==> src/rtl/pong_pkg.sv <==
// Shared types and geometry helpers for the paddle motion slice.
// Imported by paddle_channel and paddle_motion_ctrl.
package pong_pkg;

    typedef enum logic [1:0] {
        IDLE = 2'd0,
        UP   = 2'd1,
        DOWN = 2'd2
    } paddle_state_t;

    function automatic int min_center(
        input int top_margin,
        input int paddle_height
    );
        return top_margin + paddle_height / 2;
    endfunction

    function automatic int max_center(
        input int disp_rows,
        input int bottom_margin,
        input int paddle_height
    );
        return disp_rows - bottom_margin - paddle_height / 2;
    endfunction

endpackage

==> src/rtl/paddle_channel.sv <==
// One paddle: direction FSM, step speed and clamped centre row.
// PADDLE_ACCEL_EN adds per-paddle acceleration; otherwise speed is 1.
module paddle_channel
    import pong_pkg::*;
#(
    parameter int ROW_W       = 12,
    parameter int DISP_ROWS   = 600,
    parameter int MIN_C       = 47,
    parameter int MAX_C       = 558,
    parameter int MAX_SPEED   = 4,
    parameter int ACCEL_TICKS = 8
) (
    input  logic             clk,
    input  logic             rst,
    input  logic             tick,
    input  logic             up,
    input  logic             down,
    input  logic             recenter,
    output logic [ROW_W-1:0] center,
    output logic             at_top,
    output logic             at_bottom
);

    localparam int SPD_W = $clog2(MAX_SPEED + 1);
    localparam logic [ROW_W-1:0] HOME  = ROW_W'(DISP_ROWS / 2);
    localparam logic [ROW_W:0]   MIN_W = (ROW_W + 1)'(MIN_C);
    localparam logic [ROW_W:0]   MAX_W = (ROW_W + 1)'(MAX_C);

    paddle_state_t    state;
    paddle_state_t    req;
    logic [SPD_W-1:0] step;
    logic [ROW_W:0]   wide;
    logic [ROW_W:0]   stp;
    logic [ROW_W:0]   nxt_w;

    always_comb begin
        req = IDLE;
        unique case (1'b1)
            up && !down: req = UP;
            down && !up: req = DOWN;
            default:     req = IDLE;
        endcase
    end

`ifdef PADDLE_ACCEL_EN
    localparam int RUN_W = $clog2(ACCEL_TICKS + 1);

    logic [SPD_W-1:0] speed;
    logic [SPD_W-1:0] spd_nx;
    logic [RUN_W-1:0] run;
    logic [RUN_W-1:0] run_nx;
    logic             same;

    // run counts consecutive ticks in one direction since the last speed-up
    always_comb begin
        same   = (req == state);
        step   = same ? speed : SPD_W'(1);
        run_nx = same ? run + 1'b1 : RUN_W'(1);
        spd_nx = step;
        if (run_nx == RUN_W'(ACCEL_TICKS)) begin
            run_nx = '0;
            if (step != SPD_W'(MAX_SPEED))
                spd_nx = step + 1'b1;
        end
    end

    always_ff @(posedge clk) begin
        if (rst || recenter) begin
            speed <= SPD_W'(1);
            run   <= '0;
        end else if (tick) begin
            if (req == IDLE) begin
                speed <= SPD_W'(1);
                run   <= '0;
            end else begin
                speed <= spd_nx;
                run   <= run_nx;
            end
        end
    end
`else
    assign step = SPD_W'(1);
`endif

    // one spare bit so neither direction can wrap before the clamp
    always_comb begin
        wide  = {1'b0, center};
        stp   = (ROW_W + 1)'(step);
        nxt_w = wide;
        case (req)
            UP:   nxt_w = (wide < MIN_W + stp) ? MIN_W : wide - stp;
            DOWN: nxt_w = (wide + stp > MAX_W) ? MAX_W : wide + stp;
            default: nxt_w = wide;
        endcase
    end

    always_ff @(posedge clk) begin
        if (rst || recenter) begin
            center    <= HOME;
            state     <= IDLE;
            at_top    <= 1'b0;
            at_bottom <= 1'b0;
        end else if (tick) begin
            state     <= req;
            center    <= nxt_w[ROW_W-1:0];
            at_top    <= (nxt_w == MIN_W);
            at_bottom <= (nxt_w == MAX_W);
        end
    end

endmodule

==> src/rtl/paddle_motion_ctrl.sv <==
// N-paddle motion controller: shared move tick, input synchronisers.
// Define PADDLE_ACCEL_EN to build per-paddle acceleration.
module paddle_motion_ctrl
    import pong_pkg::*;
#(
    parameter int NUM_PADDLES   = 2,
    parameter int DISP_ROWS     = 600,
    parameter int PADDLE_HEIGHT = 44,
    parameter int TOP_MARGIN    = 25,
    parameter int BOTTOM_MARGIN = 20,
    parameter int ROW_W         = 12,
    parameter int TICK_DIV      = 50000,
    parameter int MAX_SPEED     = 4,
    parameter int ACCEL_TICKS   = 8
) (
    input  logic                         clk,
    input  logic                         rst,
    input  logic [NUM_PADDLES-1:0]       move_up,
    input  logic [NUM_PADDLES-1:0]       move_down,
    input  logic [NUM_PADDLES-1:0]       recenter,
    output logic [NUM_PADDLES*ROW_W-1:0] paddle_center_row,
    output logic [NUM_PADDLES-1:0]       at_top,
    output logic [NUM_PADDLES-1:0]       at_bottom,
    output logic                         move_tick
);

    localparam int MIN_C = min_center(TOP_MARGIN, PADDLE_HEIGHT);
    localparam int MAX_C =
        max_center(DISP_ROWS, BOTTOM_MARGIN, PADDLE_HEIGHT);
    localparam int CNT_W = $clog2(TICK_DIV);
    localparam logic [CNT_W-1:0] CNT_LAST = CNT_W'(TICK_DIV - 1);

    logic [CNT_W-1:0]       cnt;
    logic [NUM_PADDLES-1:0] up_s1;
    logic [NUM_PADDLES-1:0] up_s2;
    logic [NUM_PADDLES-1:0] dn_s1;
    logic [NUM_PADDLES-1:0] dn_s2;

    always_ff @(posedge clk) begin
        if (rst)
            cnt <= '0;
        else if (cnt == CNT_LAST)
            cnt <= '0;
        else
            cnt <= cnt + 1'b1;
    end

    assign move_tick = (cnt == CNT_LAST);

    always_ff @(posedge clk) begin
        if (rst) begin
            up_s1 <= '0;
            up_s2 <= '0;
            dn_s1 <= '0;
            dn_s2 <= '0;
        end else begin
            up_s1 <= move_up;
            up_s2 <= up_s1;
            dn_s1 <= move_down;
            dn_s2 <= dn_s1;
        end
    end

    for (genvar i = 0; i < NUM_PADDLES; i++) begin : gen_ch
        paddle_channel #(
            .ROW_W      (ROW_W),
            .DISP_ROWS  (DISP_ROWS),
            .MIN_C      (MIN_C),
            .MAX_C      (MAX_C),
            .MAX_SPEED  (MAX_SPEED),
            .ACCEL_TICKS(ACCEL_TICKS)
        ) u_ch (
            .clk      (clk),
            .rst      (rst),
            .tick     (move_tick),
            .up       (up_s2[i]),
            .down     (dn_s2[i]),
            .recenter (recenter[i]),
            .center   (paddle_center_row[i*ROW_W +: ROW_W]),
            .at_top   (at_top[i]),
            .at_bottom(at_bottom[i])
        );
    end

endmodule
==> config.mk <==
export PLATFORM = ihp-sg13g2
export DESIGN_NAME = paddle_motion_ctrl
export DESIGN_NICKNAME = d
export VERILOG_FILES = /design/src/rtl/pong_pkg.sv /design/src/rtl/paddle_channel.sv /design/src/rtl/paddle_motion_ctrl.sv
export SDC_FILE = /design/constraint.sdc
export NUM_CORES = 1
export LEC_CHECK = 0
export ABC_AREA = 1
export BUFFER_PORTS_ARGS = -buffer_cell sg13g2_buf_2
export CORE_MARGIN = 22
export CORE_UTILIZATION = 57
export CTS_CLUSTER_DIAMETER = 200
export DETAILED_ROUTE_END_ITERATION = 8
export HOLD_SLACK_MARGIN = 0.15
export PLACE_DENSITY = 0.78
export SETUP_SLACK_MARGIN = 0.02
export SKIP_LAST_GASP = 1
export SYNTH_ARGS = -nofsm -noshare
export SYNTH_HDL_FRONTEND = slang
export SYNTH_SLANG_ARGS = --single-unit
==> constraint.sdc <==
create_clock -name clk -period 1.9 [get_ports clk]
set_input_delay 0.38 -clock clk [delete_from_list [all_inputs] [get_ports clk]]
set_output_delay 0.38 -clock clk [all_outputs]
set_load 0.1 [all_outputs]
==> results of run 1 <==
[per-stage QoR]
stage          hold slack, ns  setup slack, ns  instances  util, %
3_3_place_gp            0.248            0.120        591     65.2
4_1_cts                 0.262           0.0480        604     66.6
3_5_place_dp            0.250           0.0631        591     65.2
2_1_floorplan           0.246           0.0754        553        -
5_1_grt                 0.270          0.00480        622     68.3
6_report                0.260            0.159        622     68.3
[metal layers]
layer	routed length [µm]	GRT usage [%]	part of all wire [%]
Metal4	636	0.378	5.2
Metal2	6190	18.6	51
Metal3	5350	11.9	44
Metal5	19	0	0.16
[power by group through the flow]
| stage | registers (µW) | clock network [µW] | logic, µW |
|---|---|---|---|
| after detailed placement | 1490 | 0 | 82.4 |
| after global placement | 1490 | 0 | 81.3 |
| final | 1470 | 419 | 86.3 |
| after CTS | 1460 | 439 | 82.7 |
| after floorplan | 1480 | 0 | 59.5 |
| after global routing | 1460 | 476 | 97.6 |
[path summary, 6_finish.rpt]
check                           startpoint                  endpoint  slack [ns]  depth (start not counted)
setup / recovery  gen_ch[1].u_ch.center[2]  gen_ch[1].u_ch.at_bottom        0.16                         17
hold / removal                    up_s1[0]                  up_s2[0]        0.26                          1
setup reg to reg  gen_ch[1].u_ch.center[2]  gen_ch[1].u_ch.at_bottom        0.16                         17
hold reg to reg                   up_s1[0]                  up_s2[0]        0.26                          1
[sequential cells by signal, summed over array words and instances (netlist names)]
signal                 cells
cnt                       16
gen_ch.u_ch.center        24
dn_s1                      2
gen_ch.u_ch.at_top         2
dn_s2                      2
up_s2                      2
gen_ch.u_ch.at_bottom      2
up_s1                      2
[worst max-delay path, delay by kind of cell, from the launching register on]
kind                   cells  cell delay [ns]
buffers and inverters      8             0.55
AND/OR/NAND/NOR            5             0.49
AO/OA/AOI/OAI              4             0.38
flip-flops                 1             0.22
[cells by family after synthesis]
family / after synthesis / synth area share [%]
other cells: 1 / 0.113
buf+inv: 90 / 9.89
xor+xnor: 11 / 2.49
compound gates: 97 / 14.5
simple gates: 251 / 33.3
flops: 52 / 39.8
[layout make-up]
| type | count | area (µm²) |
|---|---|---|
| clock inverter | 4 | 21.8 |
| inverter | 70 | 396 |
| clock buffer | 9 | 131 |
| tie | 52 | 377 |
| timing repair buffer | 76 | 621 |
| fill | 577 | 3410 |
| sequential | 52 | 2560 |
| multi-input combinational | 359 | 3260 |
[placed cells by master (no fill, tap or decap), drive strengths merged]
master,instances
and2,5
a21oi,45
nand2b,11
dfrbpq,52
nor4,3
nor2b,17
xnor2,11
nand4,2
buf,85
nand3,26
or2,1
nor3,26
a22oi,11
o21ai,38
nand2,91
a21o,3
inv,74
tiehi,52
nand3b,3
nor2,66
[repair_timing]
item / CTS / global route
gates resized for setup: 0 / 18
setup endpoints to repair: 0 / 10
endpoints found under the hold margin: 0 / 0
setup buffers: 0 / 18
==> flow_summary.yaml, run 1 <==
status:
  outcome: "completed"
setup_path:
  cpMostUsedCell: "buf_1"
  required_ns: 2.01
  cp_max_fo: 6
  critPathLaunchType: "flop"
  max_stage_delay_ns: 0.22
  path_cells: "nor3_2 -> nand2b_1 -> nor2_2 -> buf_1 -> buf_1 -> buf_1 -> buf_1 -> buf_1 -> buf_1 -> buf_1 -> buf_1 -> o21ai_1 -> a21o_1 -> a21oi_1 -> nor2_1 -> nand3_1 -> a21oi_1"
  arrival_ns: 1.85
  cpMaxStageDelayCell: "dfrbpq_2"
  endpoint_kind: "flop"
  crit_type: "reg -> reg"
power_and_ir_drop:
  power.density_mw_per_mm2: 268
  p_int_uw: 1670
  power_frac_clock_pct: 21.3
  pwr-share-seq_pct: 74.4
  p_leak_uw: 0.237
  switching_power_uw: 301
  swShare_pct: 15.3
  total_power_uw: 1970
  combinationalPowerShare_pct: 4.4
  vdd_drop_max_mv: 4.09
logic_synthesis:
  synth_top_area_share_pct: 39.8
  synth_ff_type: "dfrbpq_1"
  netlist_instances: 502
  synth.most_common_cell: "nand2_1"
  yosysSeqAreaShare_pct: 39.8
  yosysUniqueCellTypes: 32
  syn_avg_cell_area_um2: 12.8
  ys_ff_latch: 52
  yosysWarnings: 1
  syn_area_mm2: 0.00640
  yosysTopAreaCell: "dfrbpq_1"
  synth_area_leaders: "dfrbpq_1 (40%), nand2_1 (8.8%), nor2_1 (6.0%)"
  synth_commonest_cells: "nand2_1 (78), inv_1 (66), nor2_1 (53)"
clocking:
  cts_hold_buf: 0
  tritoncts: "done"
  root_buffer: "buf_4"
  htreeDepth: 3
  insertion_delay_ns: 0.23
  clockBufferDepth: 2
  numCtsBuffers: 9
  clkTransAtPathRegs_ns: 0.05
  cts.sinks: 52
floorplan:
  die_h_um: 150
  rows: 27
  initial_core_util_pct: 59.4
  num_tap_cells: 0
  die_area_mm2: 0.0225
  die_x_um: 150
  core_mm2: 0.0108
  io_pins: 37
timing:
  tightestPinTransition_ns: 0.319
  min_period_over_period_pct: 91.6
  finalSetupViolCount: 0
  rsz0062_at_grt: "false"
  maxSlewViolCount: 0
  drv_fanout: 0
  fmax_ghz: 0.574
  max_slew_margin_pct: 87.3
  fin_setup_tns_ns: 0
  fin_skew_ns: 0.00807
  finalWorstPathRequiredPeriod_ns: 1.74
  hold_viol_final: 0
placed_design:
  port_buffers: 36
  gp_congestion: 0.498
  dpl_cell_area_mm2: 0.00702
  dpl.hpwl_um: 9640
drt:
  dr.pass1.iters: 5
  wire_per_inst_um: 19.6
  ant_nets: 0
  dr_total_vias: 3459
  drt_iter0_markers: 186
  drcViolationCount: 0
  viasPerCell: 5.56
  drt_wl_total_um: 12200
global_route:
  track_usage_pct: 7.48
  antenna_found_initial: 0
  grt_remaining_overflow: 0
  grt_pass1_vias: 3315
  grt_pass1_wl_um: 19400
  grt_max_degree: 9
worst_hold_path:
  hold_path_class: "reg -> reg"
cells_and_area:
  antenna_cells: 0
  finalNetCount: 628
  final_area_mm2: 0.00736
  syn_to_final_growth_pct: 15.0
  drive_above_1_share_pct: 16.6
flow_run:
  drv_cap: 0
(Power assumes the default switching activity.)
==> run 2: changes to the inputs <==
--- a/config.mk
+++ b/config.mk
@@ -5,14 +5,13 @@
 export SDC_FILE = /design/constraint.sdc
 export NUM_CORES = 1
 export LEC_CHECK = 0
-export ABC_AREA = 1
+export ABC_AREA = 0
 export BUFFER_PORTS_ARGS = -buffer_cell sg13g2_buf_2
-export CORE_MARGIN = 22
 export CORE_UTILIZATION = 57
 export CTS_CLUSTER_DIAMETER = 200
 export DETAILED_ROUTE_END_ITERATION = 8
 export HOLD_SLACK_MARGIN = 0.15
-export PLACE_DENSITY = 0.78
+export PLACE_DENSITY = 0.77
 export SETUP_SLACK_MARGIN = 0.02
 export SKIP_LAST_GASP = 1
 export SYNTH_ARGS = -nofsm -noshare
==> run 2 against run 1 <==
Maximum frequency shrank 0.97%. Sequential share of layout area shrank 3.6 points. Clock skew grew 0.0045 ns. Wire length grew 26%. Count of clock-buffer cells in the layout is the same. Design area grew 11%. Worst hold slack is essentially flat. Synthesized cell count grew 9.6%. Non-clock buffer count grew 23. Via count grew 22%. Clock power grew 1%. Register-to-register slack lost 0.02 ns.
==> flow_summary.yaml, run 2 <==
drt:
  routed-wl-metal3_um: 7280
  dr.pass1.iters: 5
  wire_per_inst_um: 23.4
  drcViolationCount: 0
  drt_wl_total_um: 15300
  drt_iter0_markers: 401
  viasPerCell: 6.47
  wl_metal2_um: 7100
  dr_total_vias: 4237
  ant_nets: 0
  wl_metal4_um: 869
cells_and_area:
  fillers: 705
  regMostFlops: "gen_ch.u_ch.center"
  antenna_cells: 0
  finalNetCount: 661
  top_regs: "gen_ch.u_ch.center (24), cnt (16)"
  largest_reg_flops: 24
  drive_above_1_share_pct: 10.4
  layout_common_cells: "nor2_1 (66), buf_1 (55), dfrbpq_1 (52), tiehi (52), o21ai_1 (45)"
  final_util_pct: 65.6
  syn_to_final_growth_pct: 9.74
  final_common_cell: "nor2_1"
setup_path:
  cp_max_fo: 7
  endpoint_kind: "flop"
  startpoint: "gen_ch[1].u_ch.center[8]"
  required_ns: 1.99
  crit_type: "reg -> reg"
  critPathLaunchType: "flop"
  endpoint: "gen_ch[1].u_ch.at_bottom"
  timing.rr.start: "gen_ch[1].u_ch.center[8]"
  r2r-end: "gen_ch[1].u_ch.at_bottom"
  r2r_slack_ns: 0.14
  reg2reg_depth: 8
  arrival_ns: 1.85
status:
  outcome: "completed"
timing:
  fin_skew_ns: 0.0126
  min_period_over_period_pct: 92.5
  hold_viol_final: 0
  maxSlewViolCount: 0
  rsz0062_at_grt: "true"
  finalSetupViolCount: 0
  tightestPinTransition_ns: 0.391
  fmax_ghz: 0.569
  max_slew_margin_pct: 84.4
  finalWorstPathRequiredPeriod_ns: 1.76
  fin_setup_tns_ns: 0
  drv_fanout: 0
placed_design:
  port_buffers: 36
  dpl.hpwl_um: 11900
  gp_congestion: 0.558
logic_synthesis:
  yosysUniqueCellTypes: 35
  synth.most_common_cell: "nor2_1"
  syn_area_mm2: 0.00745
  synth_ff_type: "dfrbpq_1"
  netlist_instances: 550
  synth_comb_area_leader: "simple AND/OR/NAND/NOR gates"
  yosys.area_share.xor_xnor_pct: 4.09
  synth_area_leaders: "dfrbpq_1 (34%), nor2_1 (6.4%), o21ai_1 (5.5%)"
  yosysTopAreaCell: "dfrbpq_1"
  yosysWarnings: 1
  ys_ff_latch: 52
  synth_commonest_cells: "nor2_1 (66), dfrbpq_1 (52), o21ai_1 (45)"
  muxShareOfSynthArea_pct: 0.487
  yosys.area_share.simple_pct: 35.7
  synth_compound_area_share_pct: 15.3
  yosysSeqAreaShare_pct: 34.2
  syn_avg_cell_area_um2: 13.5
  synth_top_area_share_pct: 34.2
floorplan:
  core_mm2: 0.0125
  io_pins: 37
  num_tap_cells: 0
  rows: 29
  die_area_mm2: 0.0223
  die_x_um: 149
  initial_core_util_pct: 59.8
  die_h_um: 149
clocking:
  insertion_delay_ns: 0.23
  clkTransAtPathRegs_ns: 0.05
  root_buffer: "buf_4"
  tritoncts: "done"
  cts.sinks: 52
  htreeDepth: 3
  numCtsBuffers: 9
  cts_hold_buf: 0
  clockBufferDepth: 2
global_route:
  grt_pass1_vias: 4052
  grt_remaining_overflow: 0
  antenna_found_initial: 0
  grt_pass1_wl_um: 24800
  track_usage_pct: 9.55
  grt_max_degree: 9
power_and_ir_drop:
  power.density_mw_per_mm2: 244
  vdd_drop_max_mv: 3.12
  p_leak_uw: 0.289
flow_run:
  drv_cap: 0
worst_hold_path:
  hold_path_class: "reg -> reg"
-- run 2: layout make-up --
type                       count  area (µm²)  share of cell area [%]
timing repair buffer          99         798                    9.76
multi-input combinational    419        4190                    51.2
clock inverter                 4        21.8                   0.266
sequential                    52        2550                    31.2
tie                           52         377                    4.62
inverter                      20         114                    1.40
clock buffer                   9         131                    1.60
-- run 2: critical path, cell delays in order, from the launching register on --
cell and delay [ns]:
dfrbpq_1 0.26, buf_2 0.15, or4_1 0.27, nor3_1 0.13
nand3b_1 0.12, a221oi_1 0.20, and4_1 0.21, nand4_1 0.16
o21ai_1 0.13
-- run 2: report_power, final --
group	internal [µW]	switching, µW
Clock	181	243
Sequential	1460	7.58
Combinational	32.0	64.7
-- run 2: per-stage QoR --
stage               cells  total power [µW]  setup WS (ns)  cell area, µm²  hold slack (ns)
finish                655              1990          0.142            8180            0.260
global placement      635              1580          0.147            7920            0.247
CTS                   648              2000         0.0951            8080            0.258
floorplan             601              1560         0.0982            7820            0.246
detailed placement    635              1580          0.128            7920            0.249
global route          655              2060         0.0151            8180            0.271
-- run 2: worst min-delay path by stage --
stage	startpoint	endpoint	slack, ns	cells past startpoint
5_1_grt	move_down[0]	dn_s1[0]	0.27	2
3_3_place_gp	up_s1[0]	up_s2[0]	0.25	1
2_1_floorplan	dn_s1[0]	dn_s2[0]	0.25	1
6_report	dn_s1[1]	dn_s2[1]	0.26	1
4_1_cts	dn_s1[1]	dn_s2[1]	0.26	1
3_5_place_dp	dn_s1[1]	dn_s2[1]	0.25	1
-- run 2: repair_timing --
action                     CTS  global route
setup endpoints to repair    0             3
gates resized for setup      0             7
setup buffers                0             7
-- run 2: cell families (layout without fill, tap and decap cells) --
family	after synthesis	count (layout)
buffers and inverters	78	132
and+or+nand+nor	286	286
AOI/OAI and AO/OA	110	110
muxes	2	2
DFF	52	52
other	1	52
xor gates and xnor gates	21	21
-- run 2: metal layers --
layer	share of wire [%]	vias to the layer above	track usage, %
Metal4	5.7	6	0
Metal5	0.44	-	0
Metal1	-	2111	-
Metal3	48	209	16.0
Metal2	46	1911	22.9
==> run 3: changes to the inputs <==
--- a/config.mk
+++ b/config.mk
@@ -11,7 +11,7 @@
 export CTS_CLUSTER_DIAMETER = 200
 export DETAILED_ROUTE_END_ITERATION = 8
 export HOLD_SLACK_MARGIN = 0.15
-export PLACE_DENSITY = 0.77
+export PLACE_DENSITY_LB_ADDON = 0.1
 export SETUP_SLACK_MARGIN = 0.02
 export SKIP_LAST_GASP = 1
 export SYNTH_ARGS = -nofsm -noshare
==> run 3 against run 2 <==
Setup slack better by 0.011 ns. Count of clock-buffer cells in the layout is the same. First-iteration DRC count increased by 0.75%. Die area unchanged. Critical path depth fell by 1. Critical path type unchanged.
==> flow_summary.yaml, run 3 (synthesis gave the netlist of run 2 again) <==
cells_and_area:
  largest_reg_flops: 24
  fillers: 690
  final_area_mm2: 0.00813
  stdcell_count: 651
  regArea_mm2: 0.00255
  layout_common_cells: "nor2_1 (65), buf_1 (56), tiehi (52)"
  multiInputGateArea_mm2: 0.00417
  finalNetCount: 657
  final_common_cell: "nor2_1"
  top_regs: "gen_ch.u_ch.center (24), cnt (16)"
  drive_above_1_share_pct: 9.68
  syn_to_final_growth_pct: 9.06
  regMostFlops: "gen_ch.u_ch.center"
  antenna_cells: 0
timing:
  fin_skew_ns: 0.0120
  rsz0062_at_grt: "false"
  fin_setup_tns_ns: 0
  tightestPinTransition_ns: 0.378
  finalWorstPathRequiredPeriod_ns: 1.75
  hold_viol_final: 0
  min_period_over_period_pct: 91.9
  finalSetupViolCount: 0
  maxSlewViolCount: 0
  drv_fanout: 0
  fmax_ghz: 0.573
  max_slew_margin_pct: 84.9
global_route:
  antenna_found_initial: 0
  grt_pass1_wl_um: 25200
  grt_use_metal2_pct: 22.5
  grt_use_metal4_pct: 0.186
  grt_remaining_overflow: 0
  busiest_layer: "Metal2"
  grt_max_degree: 9
  track_usage_pct: 9.69
  grt_pass1_vias: 4112
  grt_util_metal3_pct: 16.7
clocking:
  root_buffer: "buf_4"
  cts.sinks: 52
  insertion_delay_ns: 0.24
  tritoncts: "done"
  numCtsBuffers: 9
  clkTransAtPathRegs_ns: 0.05
  htreeDepth: 3
  clockBufferDepth: 2
placed_design:
  dpl.hpwl_um: 12000
  dp_cells: 636
  gp_congestion: 0.517
  dpl_cell_area_mm2: 0.00793
  port_buffers: 36
floorplan:
  rows: 29
  die_h_um: 149
  die_area_mm2: 0.0223
  core_mm2: 0.0125
  initial_core_util_pct: 59.8
  num_tap_cells: 0
  io_pins: 37
  die_x_um: 149
power_and_ir_drop:
  power.density_mw_per_mm2: 246
  p_leak_uw: 0.294
  vdd_drop_max_mv: 3.78
worst_hold_path:
  hold_path_class: "reg -> reg"
  hold_start: "dn_s1[0]"
  min_path_cells: 1
  min_to: "dn_s2[0]"
status:
  outcome: "completed"
drt:
  drt_wl_total_um: 15300
  drt_iter0_markers: 404
  ant_nets: 0
  viasPerCell: 6.42
  dr.pass1.iters: 5
  wire_per_inst_um: 23.5
  drcViolationCount: 0
  dr_total_vias: 4181
setup_path:
  cp_max_fo: 8
  required_ns: 2.00
  critPathLaunchType: "flop"
  reg2reg_depth: 7
  timing.rr.start: "gen_ch[0].u_ch.center[6]"
  crit_type: "reg -> reg"
  r2r-end: "gen_ch[0].u_ch.at_bottom"
  r2r_slack_ns: 0.15
  arrival_ns: 1.85
  endpoint_kind: "flop"
flow_run:
  drv_cap: 0
[run 3: timing repair]
action,4_1_cts,5_1_grt
hold buffers,0,0
setup endpoints to repair,0,4
gates resized for setup,0,5
setup buffers,0,2
[run 3: area by class of cell]
class,count,share of cell area [%]
Timing Repair Buffer,95,9.35
Multi-Input combinational cell,419,51.4
Clock buffer,9,1.61
Sequential cell,52,31.4
Clock inverter,4,0.268
Inverter,20,1.41
Tie cell,52,4.64
[run 3: how the worst max path moves through the flow]
stage                             start                        to  slack [ns]  cells past startpoint
2_1_floorplan  gen_ch[1].u_ch.center[7]     gen_ch[1].u_ch.at_top         0.1                      9
3_3_place_gp   gen_ch[0].u_ch.center[6]  gen_ch[0].u_ch.at_bottom        0.17                      7
3_5_place_dp   gen_ch[0].u_ch.center[6]  gen_ch[0].u_ch.at_bottom        0.17                      7
4_1_cts        gen_ch[0].u_ch.center[6]  gen_ch[0].u_ch.at_bottom        0.15                      7
5_1_grt        gen_ch[0].u_ch.center[6]     gen_ch[0].u_ch.at_top        0.03                      8
6_report       gen_ch[0].u_ch.center[6]  gen_ch[0].u_ch.at_bottom        0.15                      7
[run 3: report_power, final]
part / switching (µW) / internal (µW)
logic: 64.1 / 32.5
registers: 7.79 / 1460
clock network: 250 / 182
[run 3: metrics by stage]
| step | hold slack, ns | power, µW | util, % | setup WS (ns) |
|---|---|---|---|---|
| detailed placement | 0.254 | 1580 | 63.6 | 0.170 |
| global route | 0.261 | 2070 | 65.2 | 0.0264 |
| floorplan | 0.246 | 1560 | - | 0.0982 |
| finish | 0.265 | 2000 | 65.2 | 0.153 |
| global placement | 0.247 | 1580 | 63.6 | 0.174 |
| CTS | 0.267 | 2010 | 64.8 | 0.145 |
[run 3: worst max-delay path, cell delays in order, from the launching register on]
cell and delay, ns:
dfrbpq_1 0.24, or3_1 0.24, nor4_2 0.32, or3_1 0.19
nand3_1 0.18, o21ai_1 0.16, nand4_1 0.18, o21ai_1 0.12
[run 3: layer usage]
metal	share of wire, %	wire length (µm)
Metal5	0.12	18
Metal4	5.4	825
Metal3	49	7470
Metal2	46	6980
